This design was run with a modified .lib file in place of the original IHP SG13G2 PDK's. Gate delays, capacitances and power were changed (see the excerpt below), so these are not the results of the original IHP SG13G2. The PDK's .lef, .gds and wire RC files are unchanged.

===== config.mk =====
export PLATFORM = ihp-sg13g2
export DESIGN_NAME = anim_scheduler
export DESIGN_NICKNAME = d
export VERILOG_FILES = /design/src/rtl/anim_pkg.sv /design/src/rtl/prio_pick3.sv /design/src/rtl/anim_scheduler.sv
export SDC_FILE = /design/constraint.sdc
export NUM_CORES = 1
export LEC_CHECK = 0
export ABC_AREA = 1
export BUFFER_PORTS_ARGS = -buffer_cell sg13g2_buf_4
export CORE_AREA = 35 35 98 101
export CTS_BUF_LIST = sg13g2_buf_16
export DETAILED_ROUTE_END_ITERATION = 10
export DIE_AREA = 0 0 133 136
export GPL_ROUTABILITY_DRIVEN = 1
export LIB_FILES = /design/modified/sg13g2_stdcell_typ_1p20V_25C.lib
export MAX_ROUTING_LAYER = Metal4
export PLACE_DENSITY_LB_ADDON = 0.15
export SYNTH_ARGS = -nofsm -noshare
export SYNTH_HDL_FRONTEND = slang
export SYNTH_SLANG_ARGS = --single-unit

===== constraint.sdc =====
create_clock -name clk_25 -period 0.9 [get_ports clk_25]
set_input_delay 0.135 -clock clk_25 [delete_from_list [all_inputs] [get_ports clk_25]]
set_output_delay 0.135 -clock clk_25 [all_outputs]
set_load 0.005 [all_outputs]

===== src/rtl/anim_pkg.sv =====
// Shared animation IDs, scheduler states and default sequencing constants
// for the pet sprite animation path.
package anim_pkg;

  localparam logic [1:0] ANIM_IDLE  = 2'd0;
  localparam logic [1:0] ANIM_FEED  = 2'd1;
  localparam logic [1:0] ANIM_PLAY  = 2'd2;
  localparam logic [1:0] ANIM_SLEEP = 2'd3;

  typedef enum logic {
    S_IDLE,
    S_PLAY
  } state_e;

  localparam int FRAMES_DEF     = 16;
  localparam int LOOPS_DEF      = 2;
  localparam int IDLE_LOOPS_DEF = 8;

endpackage


===== src/rtl/prio_pick3.sv =====
// Fixed-priority pick over the three request bits: sleep > play > feed.
// Returns the winning animation ID and the one-hot bit to clear from the queue.
module prio_pick3
  import anim_pkg::*;
(
  input  logic [2:0] cand,
  output logic [1:0] anim_id,
  output logic [2:0] clear,
  output logic       valid
);

  // NOTE: every output gets a default before the if-chain so no path leaves
  // one unassigned, which would otherwise infer a latch.
  always_comb begin
    anim_id = ANIM_IDLE;
    clear   = 3'b000;
    valid   = 1'b0;
    if (cand[2]) begin
      anim_id = ANIM_SLEEP;
      clear   = 3'b100;
      valid   = 1'b1;
    end else if (cand[1]) begin
      anim_id = ANIM_PLAY;
      clear   = 3'b010;
      valid   = 1'b1;
    end else if (cand[0]) begin
      anim_id = ANIM_FEED;
      clear   = 3'b001;
      valid   = 1'b1;
    end
  end

endmodule


===== src/rtl/anim_scheduler.sv =====
// Chooses which pet animation plays and drives its frame step; queues game
// requests, loops idle, and self-requests sleep after a long idle stretch.
module anim_scheduler
  import anim_pkg::*;
#(
  parameter int FRAMES     = FRAMES_DEF,
  parameter int STEP_W     = 4,
  parameter int LOOPS      = LOOPS_DEF,
  parameter int IDLE_LOOPS = IDLE_LOOPS_DEF
) (
  input  logic              clk_25,
  input  logic              rst,
  input  logic [2:0]        req,
  input  logic              pause,
  output logic [1:0]        anim_sel,
  output logic [STEP_W-1:0] step,
  output logic              busy,
  output logic              done,
  output logic [2:0]        pending
);

  localparam int LOOP_W = (LOOPS > 1) ? $clog2(LOOPS) : 1;
  localparam int IDLE_W = (IDLE_LOOPS > 1) ? $clog2(IDLE_LOOPS) : 1;

  localparam logic [STEP_W-1:0] STEP_LAST = STEP_W'(FRAMES - 1);
  localparam logic [LOOP_W-1:0] LOOP_LAST = LOOP_W'(LOOPS - 1);
  localparam logic [IDLE_W-1:0] IDLE_LAST = IDLE_W'(IDLE_LOOPS - 1);

  state_e             state_q, state_d;
  logic [1:0]         anim_q, anim_d;
  logic [STEP_W-1:0]  step_q, step_d;
  logic [LOOP_W-1:0]  loop_q, loop_d;
  logic [IDLE_W-1:0]  idle_q, idle_d;
  logic [2:0]         pending_q, pending_d;
  logic               done_q, done_d;

  logic [2:0] cand;
  logic [1:0] pick_anim;
  logic [2:0] pick_clear;
  logic       pick_valid;
  logic       last_step;

  assign cand      = pending_q | req;
  assign last_step = (step_q == STEP_LAST);

  prio_pick3 u_pick (
    .cand    (cand),
    .anim_id (pick_anim),
    .clear   (pick_clear),
    .valid   (pick_valid)
  );

  // NOTE: sequential state uses non-blocking assignments so every register
  // samples the pre-edge values computed by the combinational block.
  always_ff @(posedge clk_25 or posedge rst) begin
    if (rst) begin
      state_q   <= S_IDLE;
      anim_q    <= ANIM_IDLE;
      step_q    <= '0;
      loop_q    <= '0;
      idle_q    <= '0;
      pending_q <= '0;
      done_q    <= 1'b0;
    end else begin
      state_q   <= state_d;
      anim_q    <= anim_d;
      step_q    <= step_d;
      loop_q    <= loop_d;
      idle_q    <= idle_d;
      pending_q <= pending_d;
      done_q    <= done_d;
    end
  end

  always_comb begin
    state_d   = state_q;
    anim_d    = anim_q;
    step_d    = step_q;
    loop_d    = loop_q;
    idle_d    = idle_q;
    pending_d = cand;
    done_d    = 1'b0;

    if (!pause) begin
      unique case (state_q)
        S_IDLE: begin
          if (pick_valid) begin
            state_d   = S_PLAY;
            anim_d    = pick_anim;
            step_d    = '0;
            loop_d    = '0;
            idle_d    = '0;
            pending_d = cand & ~pick_clear;
          end else if (last_step && idle_q == IDLE_LAST) begin
            // Long idle: start sleep exactly as if it had been requested.
            state_d = S_PLAY;
            anim_d  = ANIM_SLEEP;
            step_d  = '0;
            loop_d  = '0;
            idle_d  = '0;
          end else begin
            step_d = last_step ? '0 : step_q + 1'b1;
            if (last_step) idle_d = idle_q + 1'b1;
          end
        end
        S_PLAY: begin
          if (last_step && loop_q == LOOP_LAST) begin
            done_d = 1'b1;
            step_d = '0;
            loop_d = '0;
            idle_d = '0;
            if (pick_valid) begin
              anim_d    = pick_anim;
              pending_d = cand & ~pick_clear;
            end else begin
              state_d = S_IDLE;
              anim_d  = ANIM_IDLE;
            end
          end else begin
            step_d = last_step ? '0 : step_q + 1'b1;
            if (last_step) loop_d = loop_q + 1'b1;
          end
        end
        default: state_d = S_IDLE;
      endcase
    end
  end

  assign anim_sel = anim_q;
  assign step     = step_q;
  assign busy     = (state_q == S_PLAY);
  assign done     = done_q;
  assign pending  = pending_q;

endmodule

===== ihp-sg13g2_excerpts/config.mk =====
# Some lines of ihp-sg13g2/config.mk
# The design's config.mk overrides what is set with ?=.
export DONT_USE_CELLS += \
sg13g2_lgcp_1 \
sg13g2_sighold \
sg13g2_slgcp_1 \
sg13g2_dfrbp_2
export IO_PLACER_V ?= Metal2
export IO_PLACER_H ?= Metal3
export CORE_MARGIN ?= 17.5
export PLACE_DENSITY ?= 0.65
export MIN_ROUTING_LAYER    ?= Metal2
export MAX_ROUTING_LAYER    ?= Metal5

===== ihp-sg13g2_excerpts/tech.lef =====
# Some lines of ihp-sg13g2/lef/sg13g2_tech.lef
LAYER Metal2
  TYPE ROUTING ;
  DIRECTION VERTICAL ;
  PITCH 0.48 ;
  WIDTH 0.20 ;
END Metal2
LAYER Metal3
  TYPE ROUTING ;
  DIRECTION HORIZONTAL ;
  PITCH 0.42 ;
  WIDTH 0.20 ;
END Metal3
LAYER Metal4
  TYPE ROUTING ;
  DIRECTION VERTICAL ;
  PITCH 0.48 ;
  WIDTH 0.20 ;
END Metal4
LAYER Metal5
  TYPE ROUTING ;
  DIRECTION HORIZONTAL ;
  PITCH 0.42 ;
  WIDTH 0.20 ;
END Metal5
# Some lines of ihp-sg13g2/lef/sg13g2_stdcell.lef
SITE CoreSite
  CLASS CORE ;
  SIZE 0.48 BY 3.78 ;
END CoreSite

===== ihp-sg13g2_excerpts/setRC.tcl =====
# Some lines of ihp-sg13g2/setRC.tcl
# Resistance in kohm and capacitance in pF, per um of wire. Final timing uses extracted values instead.
set_layer_rc -layer Metal2 -resistance 2.53519E-03 -capacitance 1.69121E-04
set_layer_rc -layer Metal3 -resistance 1.54329E-03 -capacitance 1.82832E-04
set_layer_rc -layer Metal4 -resistance 6.31424E-04 -capacitance 1.66454E-04
set_layer_rc -layer Metal5 -resistance 6.84051E-04 -capacitance 8.57431E-05
set_wire_rc -signal -resistance 2.07259E-03 -capacitance 1.73072E-04
set_wire_rc -clock -resistance 2.48603E-03 -capacitance 1.44812E-04

===== ihp-sg13g2_excerpts/modified/cells.lib =====
/* modified .lib (not the original values) */
/* An excerpt, not the whole library; the values are the modified ones that the flow read. It holds,
   for a selection of cell families, the type with the most instances after synthesis of run 1. It
   also covers part of the worst setup path after synthesis of run 1. Some of that path's arcs have
   their delay table, with only the index points near the path's slews and loads. The other tables
   are samples, cut to their first index points. Everything else is left out. */
/* /design/modified/sg13g2_stdcell_typ_1p20V_25C.lib (modified) */
library (sg13g2_stdcell_typ_1p20V_25C) {
  delay_model : table_lookup;
  capacitive_load_unit (1,pf);
  leakage_power_unit : "1pW";
  time_unit : "1ns";
  voltage_unit : "1V";
  nom_voltage : 1.2;
  power_lut_template (POWER_7x7ds1) {
    variable_1 : input_transition_time;
    variable_2 : total_output_net_capacitance;
  }
  lu_table_template (TIMING_DELAY_7x7ds1) {
    variable_1 : input_net_transition;
    variable_2 : total_output_net_capacitance;
  }
  power_lut_template (passive_POWER_7x1ds1) {
    variable_1 : input_transition_time;
  }
  cell (sg13g2_a21oi_1) {
    area : 9.072;
    cell_leakage_power : 87.0025;
    pin (Y) {
      direction : "output";
      function : "!((A1*A2)+B1)";
      max_capacitance : 0.3;
      timing () {
        related_pin : "A1";
        timing_sense : negative_unate;
        timing_type : combinational;
        cell_rise (TIMING_DELAY_7x7ds1) {
          index_1 ("0.0186, 0.0966, 0.174");
          index_2 ("0.001, 0.0234");
          values ( \
            "0.045972, 0.175129", \
            "0.0711948, 0.206939", \
            "0.0850019, 0.233683" \
          );
        }
      }
    }
    pin (A1) {
      direction : "input";
      capacitance : 0.0037674;
    }
    pin (A2) {
      direction : "input";
      capacitance : 0.00381186;
    }
    pin (B1) {
      direction : "input";
      capacitance : 0.00359786;
    }
  }
  cell (sg13g2_dfrbpq_1) {
    area : 48.9888;
    cell_leakage_power : 382.887;
    pin (Q) {
      direction : "output";
      function : "IQ";
      max_capacitance : 0.3;
      timing () {
        related_pin : "CLK";
        timing_sense : non_unate;
        timing_type : rising_edge;
        cell_fall (TIMING_DELAY_7x7ds1) {
          index_1 ("0.0186, 0.0966, 0.174");
          index_2 ("0.001, 0.0234, 0.039");
          values ( \
            "0.124971, 0.169386, 0.197422", \
            "0.155434, 0.199951, 0.228098", \
            "0.175913, 0.220407, 0.248523" \
          );
        }
      }
    }
    pin (CLK) {
      direction : "input";
      capacitance : 0.00268659;
      internal_power () {
        rise_power (passive_POWER_7x1ds1) {
          index_1 ("0.0186, 0.0966, 0.174");
          values ( \
            "0.0122619, 0.0118332, 0.0118625" \
          );
        }
      }
    }
    pin (D) {
      direction : "input";
      capacitance : 0.00137703;
    }
    pin (RESET_B) {
      direction : "input";
      capacitance : 0.00493406;
    }
    ff (IQ,IQN) {
      clear : "RESET_B'";
      clocked_on : "CLK";
      next_state : "D";
    }
  }
  cell (sg13g2_inv_1) {
    area : 5.4432;
    cell_leakage_power : 29.6115;
    pin (Y) {
      direction : "output";
      function : "!(A)";
      max_capacitance : 0.3;
    }
    pin (A) {
      direction : "input";
      capacitance : 0.00361299;
    }
  }
  cell (sg13g2_inv_4) {
    area : 10.8864;
    pin (Y) {
      direction : "output";
      function : "!(A)";
      max_capacitance : 1.2;
      timing () {
        related_pin : "A";
        timing_sense : negative_unate;
        timing_type : combinational;
        cell_rise (TIMING_DELAY_7x7ds1) {
          index_1 ("0.0186, 0.0966");
          index_2 ("0.001, 0.0936");
          values ( \
            "0.0228927, 0.115641", \
            "0.0425604, 0.173749" \
          );
        }
      }
    }
    pin (A) {
      direction : "input";
      capacitance : 0.0141386;
    }
  }
  cell (sg13g2_nand2_1) {
    area : 7.2576;
    cell_leakage_power : 56.8719;
    pin (Y) {
      direction : "output";
      function : "!(A*B)";
      max_capacitance : 0.3;
      timing () {
        related_pin : "A";
        timing_sense : negative_unate;
        timing_type : combinational;
        cell_rise (TIMING_DELAY_7x7ds1) {
          index_1 ("0.0186, 0.0966, 0.174");
          index_2 ("0.001, 0.0234, 0.039");
          values ( \
            "0.0193103, 0.0738313, 0.110582", \
            "0.0371498, 0.110086, 0.148147", \
            "0.0460524, 0.138812, 0.181419" \
          );
        }
      }
      internal_power () {
        related_pin : "B";
        rise_power (POWER_7x7ds1) {
          index_1 ("0.0186, 0.0966");
          index_2 ("0.001, 0.0234");
          values ( \
            "0.00249359, 0.0026822", \
            "0.00229858, 0.00250818" \
          );
        }
      }
    }
    pin (A) {
      direction : "input";
      capacitance : 0.00334768;
    }
    pin (B) {
      direction : "input";
      capacitance : 0.00345462;
    }
  }
  cell (sg13g2_nor2_1) {
    area : 7.2576;
    cell_leakage_power : 29.8525;
    pin (Y) {
      direction : "output";
      function : "!(A+B)";
      max_capacitance : 0.3;
      internal_power () {
        related_pin : "B";
        rise_power (POWER_7x7ds1) {
          index_1 ("0.0186, 0.0966");
          index_2 ("0.001, 0.0234");
          values ( \
            "0.00197527, 0.00234472", \
            "0.0019015, 0.00212074" \
          );
        }
      }
    }
    pin (A) {
      direction : "input";
      capacitance : 0.00322312;
    }
    pin (B) {
      direction : "input";
      capacitance : 0.0030942;
    }
  }
  cell (sg13g2_nor2b_2) {
    area : 12.7008;
    pin (Y) {
      direction : "output";
      function : "!(A+!B_N)";
      max_capacitance : 0.6;
      timing () {
        related_pin : "A";
        timing_sense : negative_unate;
        timing_type : combinational;
        cell_rise (TIMING_DELAY_7x7ds1) {
          index_1 ("0.0186, 0.0966, 0.174");
          index_2 ("0.001, 0.0468");
          values ( \
            "0.0301075, 0.16358", \
            "0.0502792, 0.198198", \
            "0.0604691, 0.231106" \
          );
        }
      }
    }
    pin (A) {
      direction : "input";
      capacitance : 0.00601195;
    }
    pin (B_N) {
      direction : "input";
      capacitance : 0.0028413;
    }
  }
  cell (sg13g2_xnor2_1) {
    area : 14.5152;
    cell_leakage_power : 97.3835;
    pin (Y) {
      direction : "output";
      function : "!(A^B)";
      max_capacitance : 0.3;
      timing () {
        related_pin : "A";
        timing_sense : non_unate;
        timing_type : combinational;
        cell_rise (TIMING_DELAY_7x7ds1) {
          index_1 ("0.0186, 0.0966");
          index_2 ("0.001, 0.0234, 0.039");
          values ( \
            "0.070171, 0.240475, 0.356488", \
            "0.1057, 0.281972, 0.398454" \
          );
        }
      }
    }
    pin (A) {
      direction : "input";
      capacitance : 0.00640884;
    }
    pin (B) {
      direction : "input";
      capacitance : 0.00580067;
    }
  }
}

The following results are with the modified .lib, not the original.
* Cells and area after synthesis of run 1, for the excerpt's cell types *
cells by type
  cell                          number  total area (um^2)
  nand2_1                       30      217.7
  dfrbpq_1                      15      734.8
  nor2_1                        13      94.3
  a21oi_1                       5       45.4
  inv_1                         3       16.3
  xnor2_1                       2       29.0
  inv_4                         2       21.8
  nor2b_2                       1       12.7
  types not in the excerpt (8)  32      310.3
  total                         103     1482.4

* Worst setup path after synthesis of run 1, arc by arc *
No wires, ideal clock.

start of the path
  path kind = register to register
  clock arrival at the launching flip-flop = 0.0000 ns

arc by arc
  cell      arc       edge in and out  input slew (ns)  fanout  output load (pF)  cell delay (ns)
  dfrbpq_1  CLK -> Q  rise -> fall     0.0000           6       0.0322            0.1779
  inv_4     A -> Y    fall -> rise     0.0849           3       0.0106            0.0526
  nand2_1   B -> Y    rise -> fall     0.0415           3       0.0089            0.0651
  nor2b_1   B_N -> Y  fall -> fall     0.0541           1       0.0058            0.0842
  nor2b_2   A -> Y    fall -> rise     0.0324           8       0.0308            0.1221
  nand2_2   A -> Y    rise -> fall     0.1405           2       0.0066            0.0611
  nand2_1   A -> Y    fall -> rise     0.0448           1       0.0034            0.0318
  nand2_1   A -> Y    rise -> fall     0.0250           1       0.0014            0.0286

end of the path
  arrival = 0.6233 ns
  required time = 0.8049 ns
  slack = 0.1816 ns

The following results are with the modified .lib, not the original.
==> metrics list, run 1 <==
* Critical path data required time: 1.00 ns
- The first global-routing pass estimated 4440 microns of wire.
* Via-to-Cell Ratio: 5.37
- Synthesis handed over a netlist of 103 instances.
- Worst-Margin Slew: 0.186 ns
- Buffers inserted during clock tree synthesis total 5.
- The number of antenna violations at the first check in global routing came to 0.
- In the global route stage, Metal3 resource usage came out at 4.05%.
- For this design the static power due to leakage is 0.0760 uW.
* Run status: finished, final reports clean
* Crit Path Category: flop to flop
- Area of the mapped netlist: 1480 sq um
- Across the run, the number of max-cap violations was 0.
- Setup violations remaining at the end of the flow were counted as 0.
* Global routing Metal4 resource utilization: 0%
- Power after layout: 3150 uW
* Gate power share: 16.1%
- For this design, the CTS-stage hold fixing added 0 buffers.
- The clock passes through at most 2 buffers.
- Switching portion of total power: 15.8%
- Global routing used 3.30% of the available tracks.
- Setup repair after global routing left no endpoint under its margin.
- Final period utilization: 91.2%
* Latest clock arrival within the worst-skew pair: 0.19 ns
- The worst register-to-register path begins at step[3].
- 17 I/O pins were placed.
- Worst Clk Skew: 0.00156 ns
- Leaving out fill and tap cells, the most frequent cell in the layout is sg13g2_nand2_1.
* Yosys reg bits: 15
* Final-report hold violation count: 0
- Cell depth of the worst min-delay path: 3
- For this run, the number of Yosys warnings is 1.
- The netlist uses 16 different library cells.
- The worst setup path is captured at a flop.
* Share of final-layout standard cells stronger than drive strength 1: 30.6%
- Worst-case vdd ir drop: 16.5 mV
- Max Fanout on Critical Path: 8
- CTS tree: done
* Total number of nets in the final design: 141
* Final instance area: 2040 sq um
- Net Sw Power: 497 uW
- End point of the most critical hold path: pending[1]
- Data arrival time at the worst-slack endpoint: 0.92 ns
- The tree built by TritonCTS fans out to 15 sinks.
- Terminus of the critical flop-to-flop path: anim_sel[0]
- Final hold slack: 0.167 ns
- The core region is 3800 sq um.
- Entering global routing, the biggest net connects 9 pins.
- For this run, design rule violations remaining after detail routing come to 0.
- FMAX: 1220 MHz
- The tightest min-delay check is of the input port to flop type.
* Initial detailed-routing violation count: 23
* Total Die Area: 18100 sq um
- After synthesis, the mean cell area works out to 14.4 sq um.
- The slowest stage of the critical path belongs to the cell sg13g2_dfrbpq_2.
- Half-perimeter wire length after placement: 2410 microns
* Routability congestion estimate: 0.579
- The routed design has 2940 microns of wire.
- Commonest non-fill, non-tap cells in the layout: 30 x sg13g2_nand2_1, 16 x sg13g2_buf_4, 13 x sg13g2_nor2_1, 10 x sg13g2_dfrbpq_1
- The signal on the critical path passes through nand3_1 -> nor2_2 -> nor2b_1 -> nor2b_2 -> nand3_1 -> nand2_1.
- Residual overflow from global routing: 0
- Across the placement rows, the number of tap cells is 0.
- Number of buffers and inverters on the critical path: 0
- The clock network is responsible for 43.6% of the overall power.
- Counting every net in the synthesized netlist gives 109.
* Startpoint types: flop
- Clock tree synthesis selected as its root buffer the cell sg13g2_buf_16.
- Start point of the worst min-delay path: req[1]
* Initial Util: 39.0%
- Proportion of power drawn by flip-flops and latches: 40.3%
- Most crowded layer after global routing: Metal2
- Number of global-route vias before repair: 731
- Number of H-tree levels: 2
- For the worst flop-to-flop path, the logic depth is 6.
- Measured against its own limit, the worst slew margin works out to 92.6%.
- Area Growth Syn to Fin: 37.5%
* IO buf count: 16
- For this run, global-route usage on Metal2 was measured as 5.63%.
* Width of the chip: 133 microns
- Router iterations before antenna repair: 4
* Max-slew violations: 0
- Clock-pin slew was measured on the worst setup and hold paths at 0.03 ns.
* Largest stage delay, worst path: 0.16 ns
* Crit path time final: 0.821 ns
- Internal power: 2650 uW
* Cell seen most often among critical-path stages: sg13g2_nand3_1
- Vertical extent of the die: 136 microns
- Detailed routing inserted a total of 719 vias.
- Setup TNS after final layout: 0 ns
- The worst register-to-register path has a setup slack of 0.08 ns.
- Sequential element share of the synthesized area: 49.6%
* Per-cell routed wire length: 21.9 microns
- Number of rows in the core area: 16
- On the critical path the largest part of the delay comes from simple AND/OR/NAND/NOR gates.
- Pins over their fanout limit: 0
- After detailed placement, the total cell area comes to 1770 sq um.
* Count of inserted antenna diode cells: 0
* Cell Pwr Density: 1550 nW/um^2
- Residual antenna-violating net count after detailed routing: 0
[metal layers]
| layer | share of wire, % | vias up | wire length (microns) |
|---|---|---|---|
| Metal5 | 0 | - | 0 |
| Metal4 | 1.3 | 0 | 39 |
| Metal3 | 44 | 11 | 1290 |
| Metal2 | 55 | 309 | 1610 |
| Metal1 | - | 399 | - |
[power by group through the flow]
stage / registers, uW / logic [uW] / clock network, uW
2_1_floorplan: 1260 / 217 / 0
3_3_place_gp: 1270 / 497 / 0
3_5_place_dp: 1270 / 495 / 0
4_1_cts: 1260 / 498 / 1390
5_1_grt: 1280 / 561 / 1420
6_report: 1270 / 507 / 1370
[worst max-delay path by stage]
stage	from	to	slack, ns	depth (start not counted)
floorplan	busy	anim_sel[0]	0.18	7
detailed placement	pause	anim_sel[1]	0.01	8
global route	step[3]	anim_sel[1]	0.0009	6
finish	step[3]	anim_sel[0]	0.08	6
CTS	step[1]	anim_sel[1]	0.04	6
global placement	pause	anim_sel[1]	0.05	8
[through the flow]
step | utilization, % | cells | worst slack (ns)
4_1_cts | 52.8 | 131 | 0.0444
5_1_grt | 53.6 | 134 | 0.000876
6_report | 53.6 | 134 | 0.0790
3_3_place_gp | 46.7 | 125 | 0.0520
3_5_place_dp | 46.7 | 125 | 0.0145
2_1_floorplan | - | 103 | 0.182
[tightest hold or removal path: cells and delay by family]
kind            cells  cell delay [ns]
compound gates      1             0.04
simple gates        1             0.07
buf+inv             1             0.08
[synth_stat cells]
master | count | area (sq um)
sg13g2_nand3b_1 | 1 | 12.7
sg13g2_nor2b_1 | 4 | 36.3
sg13g2_nor3_1 | 4 | 36.3
sg13g2_nand2_2 | 4 | 43.5
sg13g2_inv_2 | 1 | 7.26
sg13g2_nor2b_2 | 1 | 12.7
sg13g2_a21oi_1 | 5 | 45.4
sg13g2_inv_4 | 2 | 21.8
sg13g2_nand2b_1 | 4 | 36.3
sg13g2_nor2_2 | 6 | 65.3
sg13g2_nor2_1 | 13 | 94.3
sg13g2_dfrbpq_1 | 15 | 735
sg13g2_xnor2_1 | 2 | 29.0
sg13g2_nand3_1 | 8 | 72.6
sg13g2_inv_1 | 3 | 16.3
sg13g2_nand2_1 | 30 | 218
[registers in the layout, summed over array words and instances, names as in the netlist]
| signal | count |
|---|---|
| loop_q | 1 |
| busy | 1 |
| pending | 3 |
| idle_q | 3 |
| anim_sel | 2 |
| done | 1 |
| step | 4 |
[what timing repair did]
action | CTS | global route
setup buffers | 0 | 3
setup endpoints to repair | 0 | 5
gates resized for setup | 0 | 5
[kinds of logic (layout without fill, tap and decap cells)]
logic type             after synthesis  after routing  share of synthesized area, %
AND/OR/NAND/NOR                     75             75                          42.4
flip-flops                          15             15                          49.6
buffers and inverters                6             37                          3.06
AO/OA/AOI/OAI                        5              5                          3.06
XOR/XNOR                             2              2                          1.96
[layout make-up]
class	count	area, sq um
inverter	6	45.4
clock buffer	5	227
multi-input combinational	82	702
clock inverter	1	5.44
timing repair buffer	25	314
sequential	15	744
fill	234	1770
Note: power is estimated with default switching activity, not from simulation.
==> run 2, diff against run 1 <==
SETUP_SLACK_MARGIN = 0.3   (was unset)
The following results are with the modified .lib, not the original.
==> run 2 against run 1 <==
Effect of this change: via count increased by 8.6%; setup slack got worse by 0.031 ns; utilization up 6.2 points; maximum frequency fell by 3.6%; sequential share of layout area down 3.3 points.
==> metrics list, run 2 (synthesis gave the netlist of run 1 again) <==
* Via-to-Cell Ratio: 5.31 (-0.98%)
* Number of maximum-capacitance violations: 0 (unchanged)
- The number of optimization iterations in the first detailed-route pass was 4 (unchanged).
- Pin count of the biggest net entering global routing: 9 (unchanged)
* Total via count in the routed design: 781 (+8.6%)
* Static power due to leakage: 0.0718 uW (-5.5%)
- The critical path is of the flop to flop type.
* Number of buffers and inverters on the critical path: 0 (unchanged)
- The setup skew after layout is 0.00185 ns (+0.000297 ns).
- The number of antenna violations at the first check in global routing was 0 (unchanged).
- Worst-case vdd ir drop: 9.07 mV (-45%)
- The final number of max-transition violations came to 0 (unchanged).
* Vertical extent of the die: 136 microns (unchanged)
- Number of clock buffers inserted by TritonCTS: 5 (unchanged)
- Standard cell core area: 3800 sq um (unchanged)
- Number of rows in the core area: 16 (unchanged)
- The overall power of the completed layout was 3340 uW (+6.2%).
- The final worst-path cycle share was 94.6% (+3.4 points).
- Half-perimeter wire length after placement: 2390 microns (-0.85%)
- Area Growth Syn to Fin: 53.2%
- The number of buffers on the longest clock path came to 2 (unchanged).
- The number of standard cells in the layout, taps in and fillers out was 147 (+9.7%).
- The wire length of the first global-routing pass came to 4840 microns (+8.9%).
- Count of inserted antenna diode cells: 0 (unchanged)
* Setup Viol. Count Final: 0 (unchanged)
* Startpoint types: flop
* Critical path's slowest cell: sg13g2_dfrbpq_2
- Share of final-layout standard cells stronger than drive strength 1: 40.8% (+10 points)
- The worst path arrival time is 0.95 ns (+0.03 ns).
* Number of global-route vias before repair: 756 (+3.4%)
- The power per standard cell area was 1470 nW/um^2 (-4.7%).
* Count of inserted tapcells: 0 (unchanged)
- Run status: finished, final reports clean
* Min-Delay Path Class: input port to flop
* Initial detailed-routing violation count: 46 (+100%)
* Pins over their fanout limit: 0 (unchanged)
- The initial core utilization came to 39.0% (unchanged).
- The DRC violations left is 0 (unchanged).
- Residual overflow from global routing: 0 (unchanged)
- The number of flip-flops in the largest register is 4 (unchanged).
- The count of placed standard cells including taps came to 122 (-2.4%).
- Total detailed-routing wirelength: 3240 microns (+10%)
* Max Fanout on Critical Path: 8 (unchanged)
* Commonest non-fill, non-tap cells in the layout: 26 x sg13g2_nand2_1, 17 x sg13g2_buf_1, 11 x sg13g2_nor2_1, 11 x sg13g2_dfrbpq_2, 10 x sg13g2_buf_8
- The total number of clock tree sinks is 15 (unchanged).
- CTS tree: done
- Category of cells accounting for the largest share of critical-path delay: simple AND/OR/NAND/NOR gates
- Clk Tree Root Cell: sg13g2_buf_16
- Leaving out fill and tap cells, the most frequent cell in the layout is sg13g2_nand2_1.
* Routability congestion estimate: 0.572 (-1.2%)
* Total Die Area: 18100 sq um (unchanged)
- The worst setup path is captured at a flop.
- The H-tree depth came to 2 (unchanged).
- GR Util All Layers: 3.44% (+0.14 points)
* Latest clock arrival within the worst-skew pair: 0.19 ns (about the same)
- The post-route minimum period was 0.852 ns (+0.0306 ns).
- Critical path data required time: 1.00 ns (about the same)
* Final-report hold violation count: 0 (unchanged)
- Reg2Reg Setup Slack: 0.05 ns (-0.03 ns)
- Width of the chip: 133 microns (unchanged)
- Traced cell by cell, the critical path runs through nand3_1 -> nor2_2 -> nor2b_2 -> nor2b_2 -> nand2_2 -> nand2_1 -> nand2_1.
- FMAX: 1170 MHz (-3.6%)
* Worst-Margin Slew: 0.181 ns (-0.00422 ns)
* Clock transition at the registers of the reported paths: 0.03 ns (about the same)
- Setup repair after global routing could not meet its margin everywhere.
- Io pins: 17 (unchanged)
- Per-cell routed wire length: 22.0 microns (+0.33%)
- Total number of nets in the final design: 152 (+7.8%)
* Total of hold buffers inserted after clock tree synthesis: 0 (unchanged)
- Worst slew margin relative to its limit: 92.8% (+0.17 points)
* Residual antenna-violating net count after detailed routing: 0 (unchanged)
- Largest stage delay, worst path: 0.16 ns (about the same)
- The count of input and output buffers is 16 (unchanged).
## run 2: changes by cell type in the layout (fill, tap and decap cells not counted), moves of 2 or more
cell | before | now
sg13g2_buf_1 | 8 | 17
sg13g2_buf_4 | 16 | 8
sg13g2_buf_8 | 1 | 10
sg13g2_dfrbpq_1 | 10 | 4
sg13g2_dfrbpq_2 | 5 | 11
sg13g2_nand2_1 | 30 | 26
sg13g2_nand2_2 | 4 | 8
sg13g2_nor2_1 | 13 | 11
sg13g2_nor2_2 | 6 | 8
sg13g2_nor2b_1 | 4 | 1
sg13g2_nor2b_2 | 1 | 4
## run 2: final timing paths
kind | from | end | cells past startpoint
min | pause | busy | 4
max reg2reg | step[3] | anim_sel[1] | 7
min reg2reg | anim_sel[0] | anim_sel[0] | 2
max | step[3] | anim_sel[1] | 7
min in group asynchronous | rst | step[0] | 2
max in group asynchronous | rst | pending[1] | 3
## run 2: cell type report
cell class	instances	area, sq um
clock buffers	5	227
clock inverters	3	16.3
fillers	208	1530
inverters	6	47.2
multi-input cells	82	742
flip-flops and latches	15	755
repair buffers	36	484
## run 2: worst min-delay path, cell delays in order
cell and delay (ns):
sg13g2_buf_4 0.12, sg13g2_nand2_1 0.06, sg13g2_nand2_1 0.04, sg13g2_a21oi_1 0.03
## run 2: power by group
part	internal [uW]	switching (uW)	total (uW)
sequential	1210	82.1	1290
clock	1140	249	1390
combinational	441	221	663
total	2790	553	3340
## run 2: through the flow
stage          utilization [%]  worst slack, ns  setup TNS [ns]  hold WS (ns)  area [sq um]
2_1_floorplan                -            0.201               0         0.222          1500
3_3_place_gp              46.7           0.0587               0         0.229          1770
3_5_place_dp              46.7           0.0422               0         0.231          1770
4_1_cts                   57.9           0.0933               0         0.197          2200
5_1_grt                   59.7          -0.0361          -0.143         0.237          2270
6_report                  59.7           0.0485               0         0.211          2270
## run 2: metal layers
layer,vias to the layer above,wire length (microns),GRT usage [%]
Metal1,426,-,-
Metal4,0,47,0
Metal3,14,1350,3.81
Metal5,-,0,-
Metal2,341,1840,6.39
## run 2: timing repair
action | CTS | global route
endpoints found under the setup margin | 25 | 24
pin swaps | 5 | 8
setup buffers | 14 | 3
resized for setup | 14 | 10
gates cloned | 0 | 0
==> run 3, diff against run 2 <==
CAP_MARGIN = 10   (was unset)
RECOVER_POWER = 100   (was unset)
clock period = 1.1 ns   (was 0.9 ns; I/O delays follow)
The following results are with the modified .lib, not the original.
==> run 3 against run 2 <==
Effect of this change: first-iteration DRC count is 41% lower; global-route usage is 0.21 points lower; hold slack better by 0.0067 ns; critical path depth is 5 lower; largest cell class unchanged.
==> metrics list, run 3 (synthesis gave the netlist of run 1 again) <==
- The run finished with clean final reports.
- The DRC violations left is 0 (unchanged).
- Setup TNS after final layout: 0 ns (unchanged)
* Total Die Area: 18100 sq um (unchanged)
- In the layout the commonest cells are 27 x sg13g2_nand2_1, 15 x sg13g2_nor2_1, 11 x sg13g2_dfrbpq_1, 11 x sg13g2_dlygate4sd2_1, 10 x sg13g2_buf_1.
- The top-level port count was 17 (unchanged).
- Max Fanout on Critical Path: 5 (-3)
* Via-to-Cell Ratio: 5.44 (+2.3%)
- The share of cells above drive strength 1 is 21.5% (-19 points).
* Critical path's slowest cell: sg13g2_dlygate4sd2_1
- GR Util All Layers: 3.23% (-0.21 points)
- The number of DRC markers in iteration 0 is 27 (-41%).
* Global-route wire length before repair: 4420 microns (-8.6%)
- Count of inserted tapcells: 0 (unchanged)
- The leakage dissipation was 0.0769 uW (+7.2%).
* Vertical extent of the die: 136 microns (unchanged)
- Largest stage delay, worst path: 0.30 ns (+0.14 ns)
- Leaving out fill and tap cells, the most frequent cell in the layout is sg13g2_nand2_1.
- Max-slew violations: 0 (unchanged)
- Crit Path Category: flop to output port
- The required arrival time at the worst endpoint was 0.94 ns (-0.06 ns).
- Longest Clk Path Bufs: 2 (unchanged)
- Clk pwr share: 43.7% (+2.1 points)
- Min-Delay Path Class: input port to flop
- Residual overflow from global routing: 0 (unchanged)
- Setup repair after global routing could not meet its margin everywhere.
- Category of cells accounting for the largest share of critical-path delay: buffers and inverters
- Worst Clk Skew: 0.000476 ns (-0.00138 ns)
* Number of antenna violations at the first check in global routing: 0 (unchanged)
* Fill count: 223 (+7.2%)
* CTS tree: done
- Per-cell routed wire length: 21.8 microns (-1.2%)
- The max-capacitance violation count was 0 (unchanged).
- The count of vias placed by the detailed router is 734 (-6.0%).
* Net Sw Power: 419 uW (-24%)
- The count of final setup violators came to 0 (unchanged).
- Worst-case vdd ir drop: 9.79 mV (+8.0%)
- Endpoint class of the critical path: output port
- Data arrival time at the worst-slack endpoint: 0.77 ns (-0.18 ns)
- The worst path uses 84.7% of the clock period.
- Combined flip-flop and latch cell area: 742 sq um (-1.7%)
- The critical path goes through buf_1 -> dlygate4sd2_1.
- Static timing analysis puts the maximum clock frequency at 1070 MHz.
- Pin count of the biggest net entering global routing: 9 (unchanged)
- Switching portion of total power: 16.2% (-0.27 points)
* Half-perimeter wire length after placement: 2220 microns (-7.0%)
- The slew of the pin with the lowest slew margin is 0.318 ns (+0.136 ns).
* Standard cell core area: 3800 sq um (unchanged)
- Area Growth Syn to Fin: 37.0%
- Count of clock tree sinks: 15 (unchanged)
* Worst slew margin relative to its limit: 87.3% (-5.4 points)
- Number of buffers and inverters on the critical path: 2 (+2)
- The number of max-fanout violations in the final report is 0 (unchanged).
- The cell sitting at the root of the clock tree is a sg13g2_buf_16.
- Residual antenna-violating net count after detailed routing: 0 (unchanged)
* Gate power share: 16.1% (-3.7 points)
* Routability congestion estimate: 0.575 (+0.58%)
- The final net count is 142 (-6.6%).
- Proportion of power drawn by flip-flops and latches: 40.1% (+1.5 points)
- The initial core utilization came to 39.0% (unchanged).
- Clock transition at the registers of the reported paths: 0.03 ns (about the same)
* Latest clock arrival within the worst-skew pair: 0.19 ns (about the same)
- The number of global-route vias before repair was 719 (-4.9%).
* Max reg flops: 4 (unchanged)
* Count of inserted antenna diode cells: 0 (unchanged)
- The power per standard cell area came to 1270 nW/um^2 (-14%).
- Area taken by multi-input logic gates: 706 sq um (-4.9%)
- The number of endpoints with negative hold slack in the final report is 0 (unchanged).
* Number of rows in the core area: 16 (unchanged)
* Router iterations before antenna repair: 4 (unchanged)
- IO buf count: 16 (unchanged)
- Total detailed-routing wirelength: 2940 microns (-9.2%)
- Number of H-tree levels: 2 (unchanged)
- Number of clock buffers inserted by TritonCTS: 5 (unchanged)
- Final hold slack: 0.218 ns (+0.00666 ns)
* Startpoint types: flop
- Total of hold buffers inserted after clock tree synthesis: 0 (unchanged)
- The clock period could shrink to 0.932 ns.
* Internal power: 2160 uW (-23%)
- The horizontal die dimension is 133 microns (unchanged).
[run 3: changes by cell type in the layout (fill, tap and decap cells not counted), moves of 3 or more]
cell and delta:
sg13g2_nor2_1 +4, sg13g2_buf_4 -3, sg13g2_buf_8 -10, sg13g2_buf_1 -7, sg13g2_dfrbpq_1 +7, sg13g2_dlygate4sd2_1 +11, sg13g2_nor2b_1 +3, sg13g2_nor2_2 -4
sg13g2_nor2b_2 -3, sg13g2_dfrbpq_2 -7
[run 3: timing repair]
item / CTS / global route
gates resized for setup: 5 / 6
endpoints found under the setup margin: 7 / 13
setup buffers: 3 / 5
pin swaps: 7 / 13
endpoints found under the hold margin: 0 / 0
[run 3: cell type report]
cell class | instances | share of cell area [%]
clock buffer | 5 | 11.2
clock inverter | 1 | 0.268
inverter | 6 | 2.23
multi-input combinational | 82 | 34.8
sequential | 15 | 36.6
timing repair buffer | 26 | 15.0
[run 3: routing by layer]
layer   track usage, %  wire length [microns]
Metal4               0                     36
Metal2            5.40                   1540
Metal5               -                      0
Metal3            4.05                   1360
[run 3: per-stage QoR]
stage               std cells  utilization (%)  instance area (sq um)  worst slack (ns)  power [uW]
floorplan                 103                -                   1480             0.382        1210
global placement          121             45.5                   1730             0.206        1420
detailed placement        121             45.5                   1730             0.196        1420
CTS                       130             52.4                   1990             0.291        2590
global route              135             53.4                   2030             0.122        2660
finish                    135             53.4                   2030             0.168        2580
[run 3: power groups by stage]
stage          registers [uW]  clock network, uW  logic (uW)
6_report                 1030               1130         415
5_1_grt                  1050               1160         456
4_1_cts                  1040               1140         420
3_5_place_dp             1040                  0         384
3_3_place_gp             1040                  0         382
2_1_floorplan            1030                  0         177
[run 3: worst paths after layout]
path                       slack [ns]  cells past startpoint          end         from
min reg2reg                      0.24                      2  anim_sel[1]  anim_sel[1]
min                              0.22                      3   pending[1]       req[1]
max in group asynchronous        0.34                      3  anim_sel[0]          rst
max reg2reg                      0.24                      7  anim_sel[0]      step[1]
min in group asynchronous        0.69                      3      step[0]          rst
max                              0.17                      2      step[1]      step[1]
[run 3: worst min-delay path: cells and delay by family]
family,cells,cell delay (ns)
AND/OR/NAND/NOR,1,0.06
buffers and inverters,1,0.09
AO/OA/AOI/OAI,1,0.04
